File: config.mk
export PLATFORM = ihp-sg13g2
export DESIGN_NAME = mod_n_up_counter
export DESIGN_NICKNAME = d
export VERILOG_FILES = /design/src/rtl/counter_pkg.sv /design/src/rtl/mod_n_up_counter.sv
export SDC_FILE = /design/constraint.sdc
export NUM_CORES = 1
export LEC_CHECK = 0
export BUFFER_PORTS_ARGS = -buffer_cell sg13g2_buf_4
export CAP_MARGIN = 20
export CORE_AREA = 20 20 83 86
export DETAILED_ROUTE_END_ITERATION = 12
export DIE_AREA = 0 0 103 106
export PLACE_DENSITY = 0.34
export SYNTH_ARGS = -nofsm -noshare
export SYNTH_HDL_FRONTEND = slang
export SYNTH_SLANG_ARGS = --single-unit
File: constraint.sdc
create_clock -name clk -period 1.3 [get_ports clk]
set_input_delay 0.26 -clock clk [delete_from_list [all_inputs] [get_ports clk]]
set_output_delay 0.26 -clock clk [all_outputs]
set_load 0.02 [all_outputs]
File: src/rtl/counter_pkg.sv
// Shared types and helpers for the modulo-N up counter.
// Holds the one-shot state enum, width helper and load clamp.
package counter_pkg;

  typedef enum logic [1:0] {
    IDLE,
    RUN,
    DONE
  } cnt_state_e;

  // Count register width for a given modulus.
  function automatic int cnt_width(input int unsigned modulus);
    return $clog2(modulus);
  endfunction

  // Loads past the top code saturate at modulus-1.
  function automatic int unsigned clamp_load(
    input int unsigned value,
    input int unsigned modulus
  );
    return (value >= modulus) ? modulus - 1 : value;
  endfunction

  localparam int unsigned DEF_MOD = 8;
  localparam int DEF_W = cnt_width(DEF_MOD);

endpackage

File: src/rtl/mod_n_up_counter.sv
// Modulo-N up counter with free-run and one-shot modes.
// Ports: clk, rst (async high), en, clr, load, load_val, oneshot,
//   start in; out (count), tc (comb), wrap, done, busy out.
module mod_n_up_counter
  import counter_pkg::*;
#(
  parameter int unsigned MOD_VALUE = DEF_MOD,
  localparam int W = cnt_width(MOD_VALUE)
) (
  input  logic         clk,
  input  logic         rst,
  input  logic         en,
  input  logic         clr,
  input  logic         load,
  input  logic [W-1:0] load_val,
  input  logic         oneshot,
  input  logic         start,
  output logic [W-1:0] out,
  output logic         tc,
  output logic         wrap,
  output logic         done,
  output logic         busy
);

  localparam logic [W-1:0] MAX = W'(MOD_VALUE - 1);

  logic [W-1:0] r_out;
  cnt_state_e   r_state;
  logic         r_wrap;
  logic         r_done;

  logic [W-1:0] w_out_nxt;
  cnt_state_e   w_state_nxt;
  logic         w_wrap_nxt;
  logic         w_done_nxt;
  logic [W:0]   w_inc;
  logic [W-1:0] w_load;
  logic         w_at_max;

  // One extra bit keeps the increment free of silent overflow.
  assign w_inc = {1'b0, r_out} + (W+1)'(1);
  assign w_load = W'(clamp_load(32'(load_val), MOD_VALUE));
  assign w_at_max = (r_out == MAX);

  always_comb begin
    w_out_nxt   = r_out;
    w_state_nxt = r_state;
    w_wrap_nxt  = 1'b0;
    w_done_nxt  = 1'b0;
    if (clr) begin
      w_out_nxt   = '0;
      w_state_nxt = IDLE;
    end else if (load) begin
      w_out_nxt = w_load;
      if (!oneshot) begin
        w_state_nxt = IDLE;
      end
    end else if (!oneshot) begin
      w_state_nxt = IDLE;
      if (en) begin
        if (w_at_max) begin
          w_out_nxt  = '0;
          w_wrap_nxt = 1'b1;
        end else begin
          w_out_nxt = w_inc[W-1:0];
        end
      end
    end else begin
      unique case (r_state)
        IDLE, DONE: begin
          if (start) begin
            w_out_nxt   = '0;
            w_state_nxt = RUN;
          end
        end
        RUN: begin
          if (start) begin
            w_out_nxt = '0;
          end else if (en) begin
            if (w_at_max) begin
              // Park on the top code; no wrap in one-shot.
              w_done_nxt  = 1'b1;
              w_state_nxt = DONE;
            end else begin
              w_out_nxt = w_inc[W-1:0];
            end
          end
        end
        default: begin
          w_out_nxt   = '0;
          w_state_nxt = IDLE;
        end
      endcase
    end
  end

  always_ff @(posedge clk or posedge rst) begin
    if (rst) begin
      r_out   <= '0;
      r_state <= IDLE;
      r_wrap  <= 1'b0;
      r_done  <= 1'b0;
    end else begin
      r_out   <= w_out_nxt;
      r_state <= w_state_nxt;
      r_wrap  <= w_wrap_nxt;
      r_done  <= w_done_nxt;
    end
  end

  assign out  = r_out;
  assign tc   = w_at_max;
  assign wrap = r_wrap;
  assign done = r_done;
  assign busy = (r_state == RUN);

endmodule

Yosys cells after proc, flatten, opt, wreduce, memory -nomap -nowiden
Index checks and enable logic that the tools add are counted.

storage, ports and cells
  latch bits = 0
  bits in writable memories = 0
  output and inout port bits = 7
  flip-flop bits (word level) = 7
  ROM bits = 0
  memories = 0
  input port bits = 10
  word-level logic and storage cells = 50

cells by class
  shifts and indexed selects = 0
  multipliers = 0
  $lt $le $gt $ge = 0
  bitwise operators = 0
  equality and inequality tests = 11
  reductions and logical operators = 5
  muxes and demuxes = 29
  add/sub/neg operators = 1
  div/mod/pow operators = 0

operators with widths
  kind                                                  count
  2-to-1 mux 3 bit                                      9
  2-to-1 mux 2 bit                                      8
  != test 4 bit (second input constant)                 4
  2-to-1 mux 1 bit                                      10
  != test 5 bit (second input constant)                 2
  != test 6 bit (second input constant)                 1
  case mux 3 bit (2 select lines)                       1
  AND reduction 5 bit                                   1
  case mux 2 bit (2 select lines)                       1
  AND reduction 4 bit                                   1
  nonzero test 4 bit                                    1
  adder 3 x 1 -> 3 bit (second input constant)          1
  equality test 3 bit (second input constant)           1
  != test 3 bit (second input constant)                 1
  equality test 2 x 1 -> 1 bit (second input constant)  1
  equality test 2 bit (second input constant)           1
  zero test 2 bit                                       1
  OR reduction 2 bit                                    1

Logic depth before layout (Yosys ltp)
Gate-level depths: netlist of run 1.

  depth after elaboration = 8
  depth in mapped cells = 5
  mapped depth without buffers = 5

Worst setup path after synthesis of run 1
Ideal clock, no wire load.

  kind = register to register
  start = register r_out[0] (netlist: out[0])
  end = register r_out[1] (netlist: out[1])
  path buffers = 0
  required time = 1.173 ns
  clock period less this slack = 1.006 ns
  path slack = 0.294 ns
  arrival time = 0.879 ns
  library setup time = 0.127 ns
  stages on the path, launching flop included = 6
  cells stage by stage = dfrbpq_1 nand3_1 o21ai_1 nand4_1 a21o_1 a22oi_1

on the way
  cells in the longest elaborated chain, start to end = 8
  elaborated cells between the ends (all ways) = 13
  classes of those cells = add/sub: 1; eq/ne: 2; mux: 9; reduce/logical: 1

ends and longest elaborated chain
  item                             line                     source
  start: declaration               mod_n_up_counter.sv:27   logic [W-1:0] r_out;
  start signal: assignment         mod_n_up_counter.sv:104  r_out <= w_out_nxt;
  adder 3 x 1 -> 3 bit             mod_n_up_counter.sv:41   assign w_inc = {1'b0, r_out} + (W+1)'(1);
  2-to-1 mux 3 bit                 mod_n_up_counter.sv:80   if (w_at_max) begin
  2-to-1 mux 3 bit                 mod_n_up_counter.sv:79   end else if (en) begin
  2-to-1 mux 3 bit                 mod_n_up_counter.sv:77   if (start) begin
  case mux 3 bit (2 select lines)  mod_n_up_counter.sv:69   unique case (r_state)
  2-to-1 mux 3 bit                 mod_n_up_counter.sv:58   end else if (!oneshot) begin
  2-to-1 mux 3 bit                 mod_n_up_counter.sv:53   end else if (load) begin
  2-to-1 mux 3 bit                 mod_n_up_counter.sv:50   if (clr) begin

Parallel ways exist; a longest one is shown, timed or not. The select of a mux whose other input is x is not followed.
A chain may end at the register's enable or synchronous reset.

Worst setup path in the final report of run 1
  start = register r_out[0] (netlist: out[0])
  end = register r_out[0] (netlist: out[0])

The elaborated chain is that of the path after synthesis.

==> summary.md, run 1 <==
| Metric | Value |
|---|---|
| Fillers | `280` |
| Avg WL per Cell | `~23 µm` |
| Reg-to-Reg End | `out[0]` |
| Peak Freq | `0.894 GHz` |
| P_leak | `174 nW` |
| Vias in the first global route | `465` |
| Worst R2R Setup Slack | `about 0.18 ns` |
| # setup viols final | `0` |
| Crit path required time | `1.32 ns` |
| DRC viols | `0` |
| Drt first pass iters | `3` |
| Initial antenna violation count | `0` |
| Crit Path Class | `register to register` |
| Clock sinks | `7` |
| Power density cells | `456 mW/mm²` |
| Die W | `just over 100 µm` |
| Hold EP | `wrap` |
| Min-delay src | `oneshot` |
| ANT cells | `0` |
| Pin count of the biggest net entering global routing | `9` |
| Ys Warns | `1` |
| Post-CTS Hold Buffers | `0` |
| Die area | `0.0109 mm²` |
| Netlist cell types | `15` |
| Clk_skew | `0.00434 ns` |
| Post-CTS resize count | `0` |
| Multi-input logic area | `357 µm²` |
| Crit-path leading delay family | `simple AND/OR/NAND/NOR gates` |
| CP Capture Type | `register` |
| Starting DRT DRC Count | `7` |
| Rows | `16` |
| Post-CTS Setup Inserts | `0` |
| Vert. Die Dim | `106 µm` |
| Clock Pin Slew Worst Setup and Hold Paths | `roughly 0.040 ns` |
| Worst slack, placed | `0.190 ns` |
| CP peak stage delay | `0.25 ns` |
| Util after Layout | `0.269` |
| P&R area growth vs syn | `36.6%` |
| Crit path arrival time | `1.14 ns` |
| Ports | `17` |
| Hold path depth | `2` |
| CP bufs+invs | `0` |
| Core ar. | `0.00377 mm²` |
| Worst-skew pair later-pin latency | `0.15 ns` |
| Synth Instances | `54` |
| Syn_nets | `64` |
| Max VDD drop | `1240 µV` |
| CTS tree | `done` |
| DRT Wirelength | `1700 µm` |
| Final Hold Fails | `0` |
| Cell area after synthesis | `about 740 µm²` |
| First-pass GRT wire length | `2740 µm` |
| TritonCTS Buffers | `3` |
| Gr ovfl total | `0` |
| Max-fanout violation count | `0` |
| Root Buffer Master | `buf_2` |
| Sequential area share after synthesis | `0.461` |
| Setup ws final | `0.182 ns` |
| Sequential cell area | `343 µm²` |
| Pins over their slew limit | `0` |
| Worst relative slew slack | `0.919` |
| Max-Cap Viols | `0` |
| CP max-delay cell | `dfrbpq_1` |
| Design Area, Final | `between 0.001 and 0.0015 mm²` |
| Vias per cell | `5.64` |
| H-tree levels | `1` |
| Critical-path cell list | `nand3_1, o21ai_1, nand4_1, o21ai_1, a22oi_1` |
| FF-to-FF path depth | `5` |
| Post-DP HPWL | `1470 µm` |
| Share of post-route cells with drive strength above 1 | `0.267` |
| Placed Instance Area | `983 µm²` |
| Slew @ Worst Pin | `0.203 ns` |
| Vias | `423` |
| Critical Path Fanout Max | `8` |
| N_taps | `0` |
| Synth Area per Inst | `about 14 µm²` |
| Final GP Congestion | `0.494` |
| Clock Tree Buf Depth | `2` |
| Type of the worst min-delay path | `input pin to register` |
| RR Startpoint | `out[0]` |
| Tot GR Track Use | `0.0236` |
| ANT nets after route | `0` |
| Post-Route Setup TNS | `0 ns` |
| RSZ-0062 raised after global routing | `no` |
| Starting Density | `0.197` |
| Number of port buffers | `16` |
| Crit path time final | `1.12 ns` |
| Flops & latches, synth | `7` |
| CP Launch Type | `register` |
| Cell mode on critical path | `o21ai_1` |
| Final period util | `0.860` |
| Status | `finished clean` |
| Tot Pwr | `roughly 0.46 mW` |
| Fin nets | `86` |
## cell families after synthesis
kind of cell           synth area share
and+or+nand+nor                   0.300
AOI/OAI and AO/OA                 0.180
buffers and inverters            0.0586
DFF                               0.461
## per-layer routing
layer	vias to the layer above	wire, µm	GRT usage
Metal1	233	-	-
Metal2	190	937	0.0611
Metal3	0	760	0.0369
Metal4	0	0	0
Metal5	-	0	0
## layout by cell type (no fill, tap or decap)
cell / count
nor3_1: 2
buf_1: 1
a21o_1: 2
nor2_1: 6
nand4_1: 2
nor2_2: 1
nor4_1: 1
buf_4: 16
nand2b_1: 2
a22oi_1: 5
dfrbpq_1: 7
inv_1: 9
and2_1: 3
nand3_1: 4
buf_2: 3
nand2_1: 5
a21oi_1: 2
o21ai_1: 4
## how the worst max path moves through the flow
stage / startpoint / end / slack (ns) / cells past startpoint
floorplan: out[0] / out[1] / 0.29 / 5
global placement: out[0] / out[1] / 0.25 / 5
detailed placement: out[0] / out[1] / 0.19 / 5
CTS: out[0] / out[1] / 0.17 / 5
global route: out[0] / out[1] / 0.05 / 5
finish: out[0] / out[0] / 0.18 / 5
## report_power, final
group / total [mW] / internal, mW / switching (mW)
registers: 0.307 / 0.301 / 0.00647
clock network: 0.0930 / 0.0477 / 0.0451
logic: 0.0635 / 0.0309 / 0.0325
## per-stage QoR
step	hold WS, ns	std cells
final	0.262	75
after global routing	0.249	75
after CTS	0.256	75
after detailed placement	0.329	71
after global placement	0.335	71
after floorplan	0.303	54
## state kept, by name, indices dropped and copies added, names as in the netlist
| signal | count |
|---|---|
| done | 1 |
| out | 3 |
| r_state | 2 |
| wrap | 1 |
## synthesized netlist by cell type
master	instances	share of area
nand2b_1	2	0.024
o21ai_1	4	0.049
a21o_1	2	0.034
nand3_1	4	0.049
nor4_1	1	0.015
nor2_1	6	0.059
dfrbpq_1	7	0.46
nor2_2	1	0.015
and2_1	3	0.037
inv_1	8	0.059
nor3_1	2	0.024
nand4_1	2	0.029
a22oi_1	5	0.073
nand2_1	5	0.049
a21oi_1	2	0.024
## layout make-up
type | count | area share
multi-input cells | 39 | 0.352
inverters | 8 | 0.0429
repair buffers | 17 | 0.236
flip-flops and latches | 7 | 0.338
clock inverters | 1 | 0.00536
clock buffers | 3 | 0.0268
(Power assumes the default switching activity.)
==> run 2, diff against run 1 <==
- ABC_AREA: default -> 1
- PLACE_DENSITY: 0.34 -> 0.37
==> summary.md, run 2 <==
| Metric | Value |
|---|---|
| Status | `finished clean` |
| Ys Warns | `1` |
| Share of post-route cells with drive strength above 1 | `0.333` |
| CP peak stage delay | `0.25 ns` |
| Rows | `16` |
| Starting DRT DRC Count | `1` |
| Max reg flops | `3` |
| Pin count of the biggest net entering global routing | `8` |
| Crit Path Class | `register to output pin` |
| DRC viols | `0` |
| Synth Area per Inst | `12.3 µm²` |
| H-tree levels | `1` |
| Pins over their slew limit | `0` |
| Synth cell count leaders | `nand2_1, inv_1, dfrbpq_1` |
| Top-count cell post-synth | `nand2_1` |
| CP Capture Type | `output pin` |
| Ports | `17` |
| Critical-path cell list | `nand2_2, nor2b_2, buf_4` |
| Vias per cell | `4.96` |
| CTS tree | `done` |
| Crit path arrival time | `0.72 ns` |
| Cell area after synthesis | `approximately 860 µm²` |
| Critical Path Fanout Max | `5` |
| ANT cells | `0` |
| Root Buffer Master | `buf_2` |
| Max-Cap Viols | `0` |
| Worst slack, placed | `between 0.3 and 0.4 ns` |
| Post-CTS resize count | `0` |
| Vias | `446` |
| Flops & latches, synth | `7` |
| Xor-xnor portion of the synthesized cell area | `0.0337` |
| Starting Density | `0.228` |
| Final period util | `0.755` |
| Fillers | `270` |
| Most frequent cells in the layout | `nand2_1, buf_4, inv_1, dfrbpq_1` |
| Setup ws final | `0.319 ns` |
| Most common cell after layout, fill and taps aside | `nand2_1` |
| Post-CTS Setup Inserts | `0` |
| Fin nets | `101` |
| Clk_skew | `0.00183 ns` |
| Drt first pass iters | `4` |
| Switching power | `slightly below 0.09 mW` |
| CP Launch Type | `register` |
| Type of the worst min-delay path | `input pin to register` |
| Predominant post-synthesis flop cell | `dfrbpq_1` |
| Max-fanout violation count | `0` |
| Tot GR Track Use | `0.0267` |
| Post-Route Setup TNS | `0 ns` |
| Multi-input logic area | `between 400 and 500 µm²` |
| Synth Instances | `70` |
| ANT nets after route | `0` |
| Syn_nets | `80` |
| Worst relative slew slack | `0.914` |
| Worst-skew pair later-pin latency | `0.15 ns` |
| Die area | `0.0109 mm²` |
| Netlist cell types | `15` |
| Initial antenna violation count | `0` |
| Gr ovfl total | `0` |
| Combinational Power Share | `0.139` |
| N_taps | `0` |
| Post-synthesis compound-gate area fraction | `0.0211` |
| P_leak | `169 nW` |
| Post-DP HPWL | `1520 µm` |
| Number of port buffers | `16` |
| Hold slack | `0.320 ns` |
| Post-CTS Hold Buffers | `0` |
| TritonCTS Buffers | `3` |
| Final GP Congestion | `0.504` |
| Sw Share | `0.188` |
| Clock Tree Buf Depth | `2` |
| Seq pwr share | `0.654` |
| DRT Wirelength | `1800 µm` |
| Slew @ Worst Pin | `0.216 ns` |
| CP max-delay cell | `dfrbpq_1` |
| Yosys top cell area share | `0.398` |
| Avg WL per Cell | `20.0 µm` |
| Area contributors post-synth | `dfrbpq_1, nand2_1, nand2_2` |
| Sequential cell area | `343 µm²` |
| Die W | `103 µm` |
| Sequential area share after synthesis | `0.398` |
| Crit-path leading delay family | `flip-flops` |
| Simple-gate share of the synthesized area | `0.478` |
| # setup viols final | `0` |
| RSZ-0062 raised after global routing | `no` |
| P&R area growth vs syn | `30.7%` |
| Post-synthesis mux area share | `0` |
| Inst Count DP | `86` |
| Int Power | `0.381 mW` |
| Clock power frac | `0.207` |
| CP bufs+invs | `1` |
| Peak Freq | `a little over 1 GHz` |
| Cell taking the most area after synthesis | `dfrbpq_1` |
| Crit path time final | `0.981 ns` |
| Vert. Die Dim | `106 µm` |
| Vias in the first global route | `roughly 500` |
| Power density cells | `between 400 and 500 mW/mm²` |
| Clock sinks | `7` |
| Crit path required time | `1.04 ns` |
| Non-filler cells, final | `90` |
| Max VDD drop | `596 µV` |
| First-pass GRT wire length | `3100 µm` |
| Final Hold Fails | `0` |
| Clock Pin Slew Worst Setup and Hold Paths | `0.05 ns` |
| Main combinational cell family by area after synthesis | `simple AND/OR/NAND/NOR gates` |
| Core ar. | `between 0.003 and 0.004 mm²` |
## run 2: power groups by stage
stage	Combinational, mW	Sequential, mW	Clock (mW)
6_report	0.0651	0.307	0.0972
4_1_cts	0.0665	0.308	0.101
3_3_place_gp	0.0669	0.312	0
2_1_floorplan	0.0293	0.314	0
3_5_place_dp	0.0663	0.311	0
5_1_grt	0.0726	0.308	0.112
## run 2: per-stage QoR
| step | cell area (µm²) | utilization | power [mW] |
|---|---|---|---|
| after floorplan | 862 | - | 0.343 |
| after global placement | 1090 | 0.290 | 0.379 |
| after detailed placement | 1090 | 0.290 | 0.378 |
| after CTS | 1130 | 0.299 | 0.475 |
| after global routing | 1130 | 0.299 | 0.493 |
| final | 1130 | 0.299 | 0.470 |
## run 2: final timing paths
path	start	endpoint	slack, ns	depth (start not counted)
min in group asynchronous	rst	out[2]	0.49	2
max in group asynchronous	rst	r_state[0]	0.79	2
setup reg to reg	out[0]	r_state[1]	0.37	8
hold / removal	en	wrap	0.32	3
hold reg to reg	r_state[1]	r_state[1]	0.35	2
setup / recovery	out[0]	tc	0.32	3
## run 2: cells by family after synthesis
| kind of cell | after synthesis |
|---|---|
| AO/OA/AOI/OAI | 2 |
| flip-flops | 7 |
| AND/OR/NAND/NOR | 49 |
| XOR/XNOR | 2 |
| buffers and inverters | 10 |
## run 2: worst reg2reg max path, stage by stage, from the launching register on
cell and delay (ns):
dfrbpq_1 0.25, nand2_2 0.11, nor2b_2 0.09, nand2_1 0.06
nand2_1 0.05, nand2_2 0.06, nor2_2 0.06, nand2_1 0.08
nand2_1 0.04
## run 2: routing by layer
| metal | GRT usage | routed length [µm] | up-vias |
|---|---|---|---|
| Metal5 | 0 | 0 | - |
| Metal4 | 0 | 0 | 0 |
| Metal3 | 0.0477 | 980 | 0 |
| Metal2 | 0.0607 | 821 | 188 |
| Metal1 | - | - | 258 |
## run 2: final cells by class
class,instances,area share
Multi-Input combinational cell,53,0.407
Sequential cell,7,0.304
Timing Repair Buffer,16,0.206
Inverter,10,0.0531
Clock buffer,3,0.0242
Clock inverter,1,0.00483
==> run 3, diff against run 2 <==
- clock period: 1.3 -> 1 ns (I/O delays scaled with it)
==> summary.md, run 3 (same netlist as run 2, synthesis figures left out) <==
| Metric | Value |
|---|---|
| Final Hold Fails | `0` |
| Fillers | `271` |
| Crit-path leading delay family | `buffers and inverters` |
| FF-to-FF path depth | `8` |
| CTS tree | `done` |
| Vias | `464` |
| Clock Tree Buf Depth | `2` |
| Fin nets | `105` |
| Max-Cap Viols | `0` |
| Post-CTS Setup Inserts | `0` |
| Avg WL per Cell | `19.6 µm` |
| Vias in the first global route | `528` |
| Post-CTS Hold Buffers | `0` |
| Starting DRT DRC Count | `6` |
| Final GP Congestion | `0.496` |
| N_taps | `0` |
| Vias per cell | `around 4.9` |
| H-tree levels | `1` |
| Crit path time final | `0.905 ns` |
| Clock Pin Slew Worst Setup and Hold Paths | `0.05 ns` |
| Crit path required time | `0.80 ns` |
| Root Buffer Master | `buf_2` |
| First-pass GRT wire length | `3020 µm` |
| Starting Density | `0.228` |
| Post-DP HPWL | `1570 µm` |
| Share of post-route cells with drive strength above 1 | `0.319` |
| Core ar. | `0.00377 mm²` |
| Ports | `17` |
| DRT Wirelength | `1840 µm` |
| CP Depth | `4` |
| Design Area, Final | `0.00116 mm²` |
| Post-CTS resize count | `0` |
| Final period util | `0.905` |
| Clk_skew | `about 0.00065 ns` |
| Critical-path cell list | `inv_4, nor2_2, buf_1, buf_4` |
| Most frequent cells in the layout | `nand2_1, buf_4, inv_1, dfrbpq_1` |
| Wl on Metal2 | `892 µm` |
| Critical Path Fanout Max | `4` |
| Initial antenna violation count | `0` |
| Drt first pass iters | `2` |
| Vert. Die Dim | `106 µm` |
| Top sig layer | `Metal4` |
| DRC viols | `0` |
| Hold path depth | `3` |
| Type of the worst min-delay path | `input pin to register` |
| CP bufs+invs | `3` |
| Rows | `16` |
| CP max-delay cell | `dfrbpq_1` |
| Worst relative slew slack | `0.923` |
| Status | `finished clean` |
| CP Launch Type | `register` |
| Crit path arrival time | `0.70 ns` |
| Max-fanout violation count | `0` |
| Most common cell after layout, fill and taps aside | `nand2_1` |
| Pins over their slew limit | `0` |
| Die W | `103 µm` |
| TritonCTS Buffers | `3` |
| Placed Instance Area | `roughly 0.0011 mm²` |
| Metal3 Wirelength | `around 940 µm` |
| Wire length on Metal4 | `4 µm` |
| ANT nets after route | `0` |
| Max reg flops | `3` |
| Pin count of the biggest net entering global routing | `8` |
| Gr ovfl total | `0` |
| Number of port buffers | `16` |
| Worst-skew pair later-pin latency | `0.15 ns` |
| Post-Route Setup TNS | `0 ns` |
| Power density cells | `between 500 and 600 mW/mm²` |
| CP peak stage delay | `0.23 ns` |
| ANT cells | `0` |
| P_leak | `between 150 and 200 nW` |
| CP Capture Type | `output pin` |
| P&R area growth vs syn | `34.1%` |
| Clock sinks | `7` |
| Util after Layout | `0.306` |
| Die area | `0.0109 mm²` |
| Crit Path Class | `register to output pin` |
| Slew @ Worst Pin | `0.193 ns` |
| Peak Freq | `roughly 1.1 GHz` |
| # setup viols final | `0` |
| Max VDD drop | `1490 µV` |
| Tot GR Track Use | `0.0261` |
| RSZ-0062 raised after global routing | `no` |
-- run 3: cell types whose count changed in the layout (fill, tap and decap cells not counted), sizes merged --
| cell | change |
|---|---|
| buf | +4 |
-- run 3: power breakdown --
| group | internal, mW | switching [mW] | total, mW |
|---|---|---|---|
| registers | 0.390 | 0.00431 | 0.394 |
| logic | 0.0464 | 0.0473 | 0.0937 |
| clock network | 0.0622 | 0.0641 | 0.126 |
-- run 3: final timing paths --
path / from / endpoint / slack, ns
min: en / wrap / 0.26
max reg2reg: r_state[0] / out[0] / 0.15
max: r_state[0] / busy / 0.1
min reg2reg: out[2] / wrap / 0.31
min in group asynchronous: rst / done / 0.41
max in group asynchronous: rst / out[0] / 0.57
-- run 3: per-layer routing --
layer   track usage  vias up
Metal1            -      268
Metal2       0.0611      194
Metal3       0.0454        2
Metal4            0        0
Metal5            0        -
-- run 3: per-stage QoR --
stage / setup WS, ns / hold slack (ns) / total power [mW] / instances
after floorplan: 0.0708 / 0.307 / 0.446 / 70
final: 0.0952 / 0.257 / 0.614 / 94
after global placement: 0.106 / 0.308 / 0.496 / 90
after global routing: 0.0232 / 0.259 / 0.642 / 94
after detailed placement: 0.116 / 0.306 / 0.495 / 90
after CTS: 0.0838 / 0.257 / 0.622 / 94
-- run 3: worst min-delay path: cells and delay by family --
family                 cells  cell delay [ns]
buffers and inverters      2             0.12
and+or+nand+nor            1             0.05
-- run 3: layout make-up --
| type | instances | area [µm²] | share of cell area |
|---|---|---|---|
| clock buffers | 3 | 27.2 | 0.0235 |
| clock inverters | 1 | 5.44 | 0.00471 |
| inverters | 10 | 59.9 | 0.0518 |
| multi-input cells | 53 | 459 | 0.397 |
| flip-flops and latches | 7 | 343 | 0.297 |
| repair buffers | 20 | 261 | 0.226 |
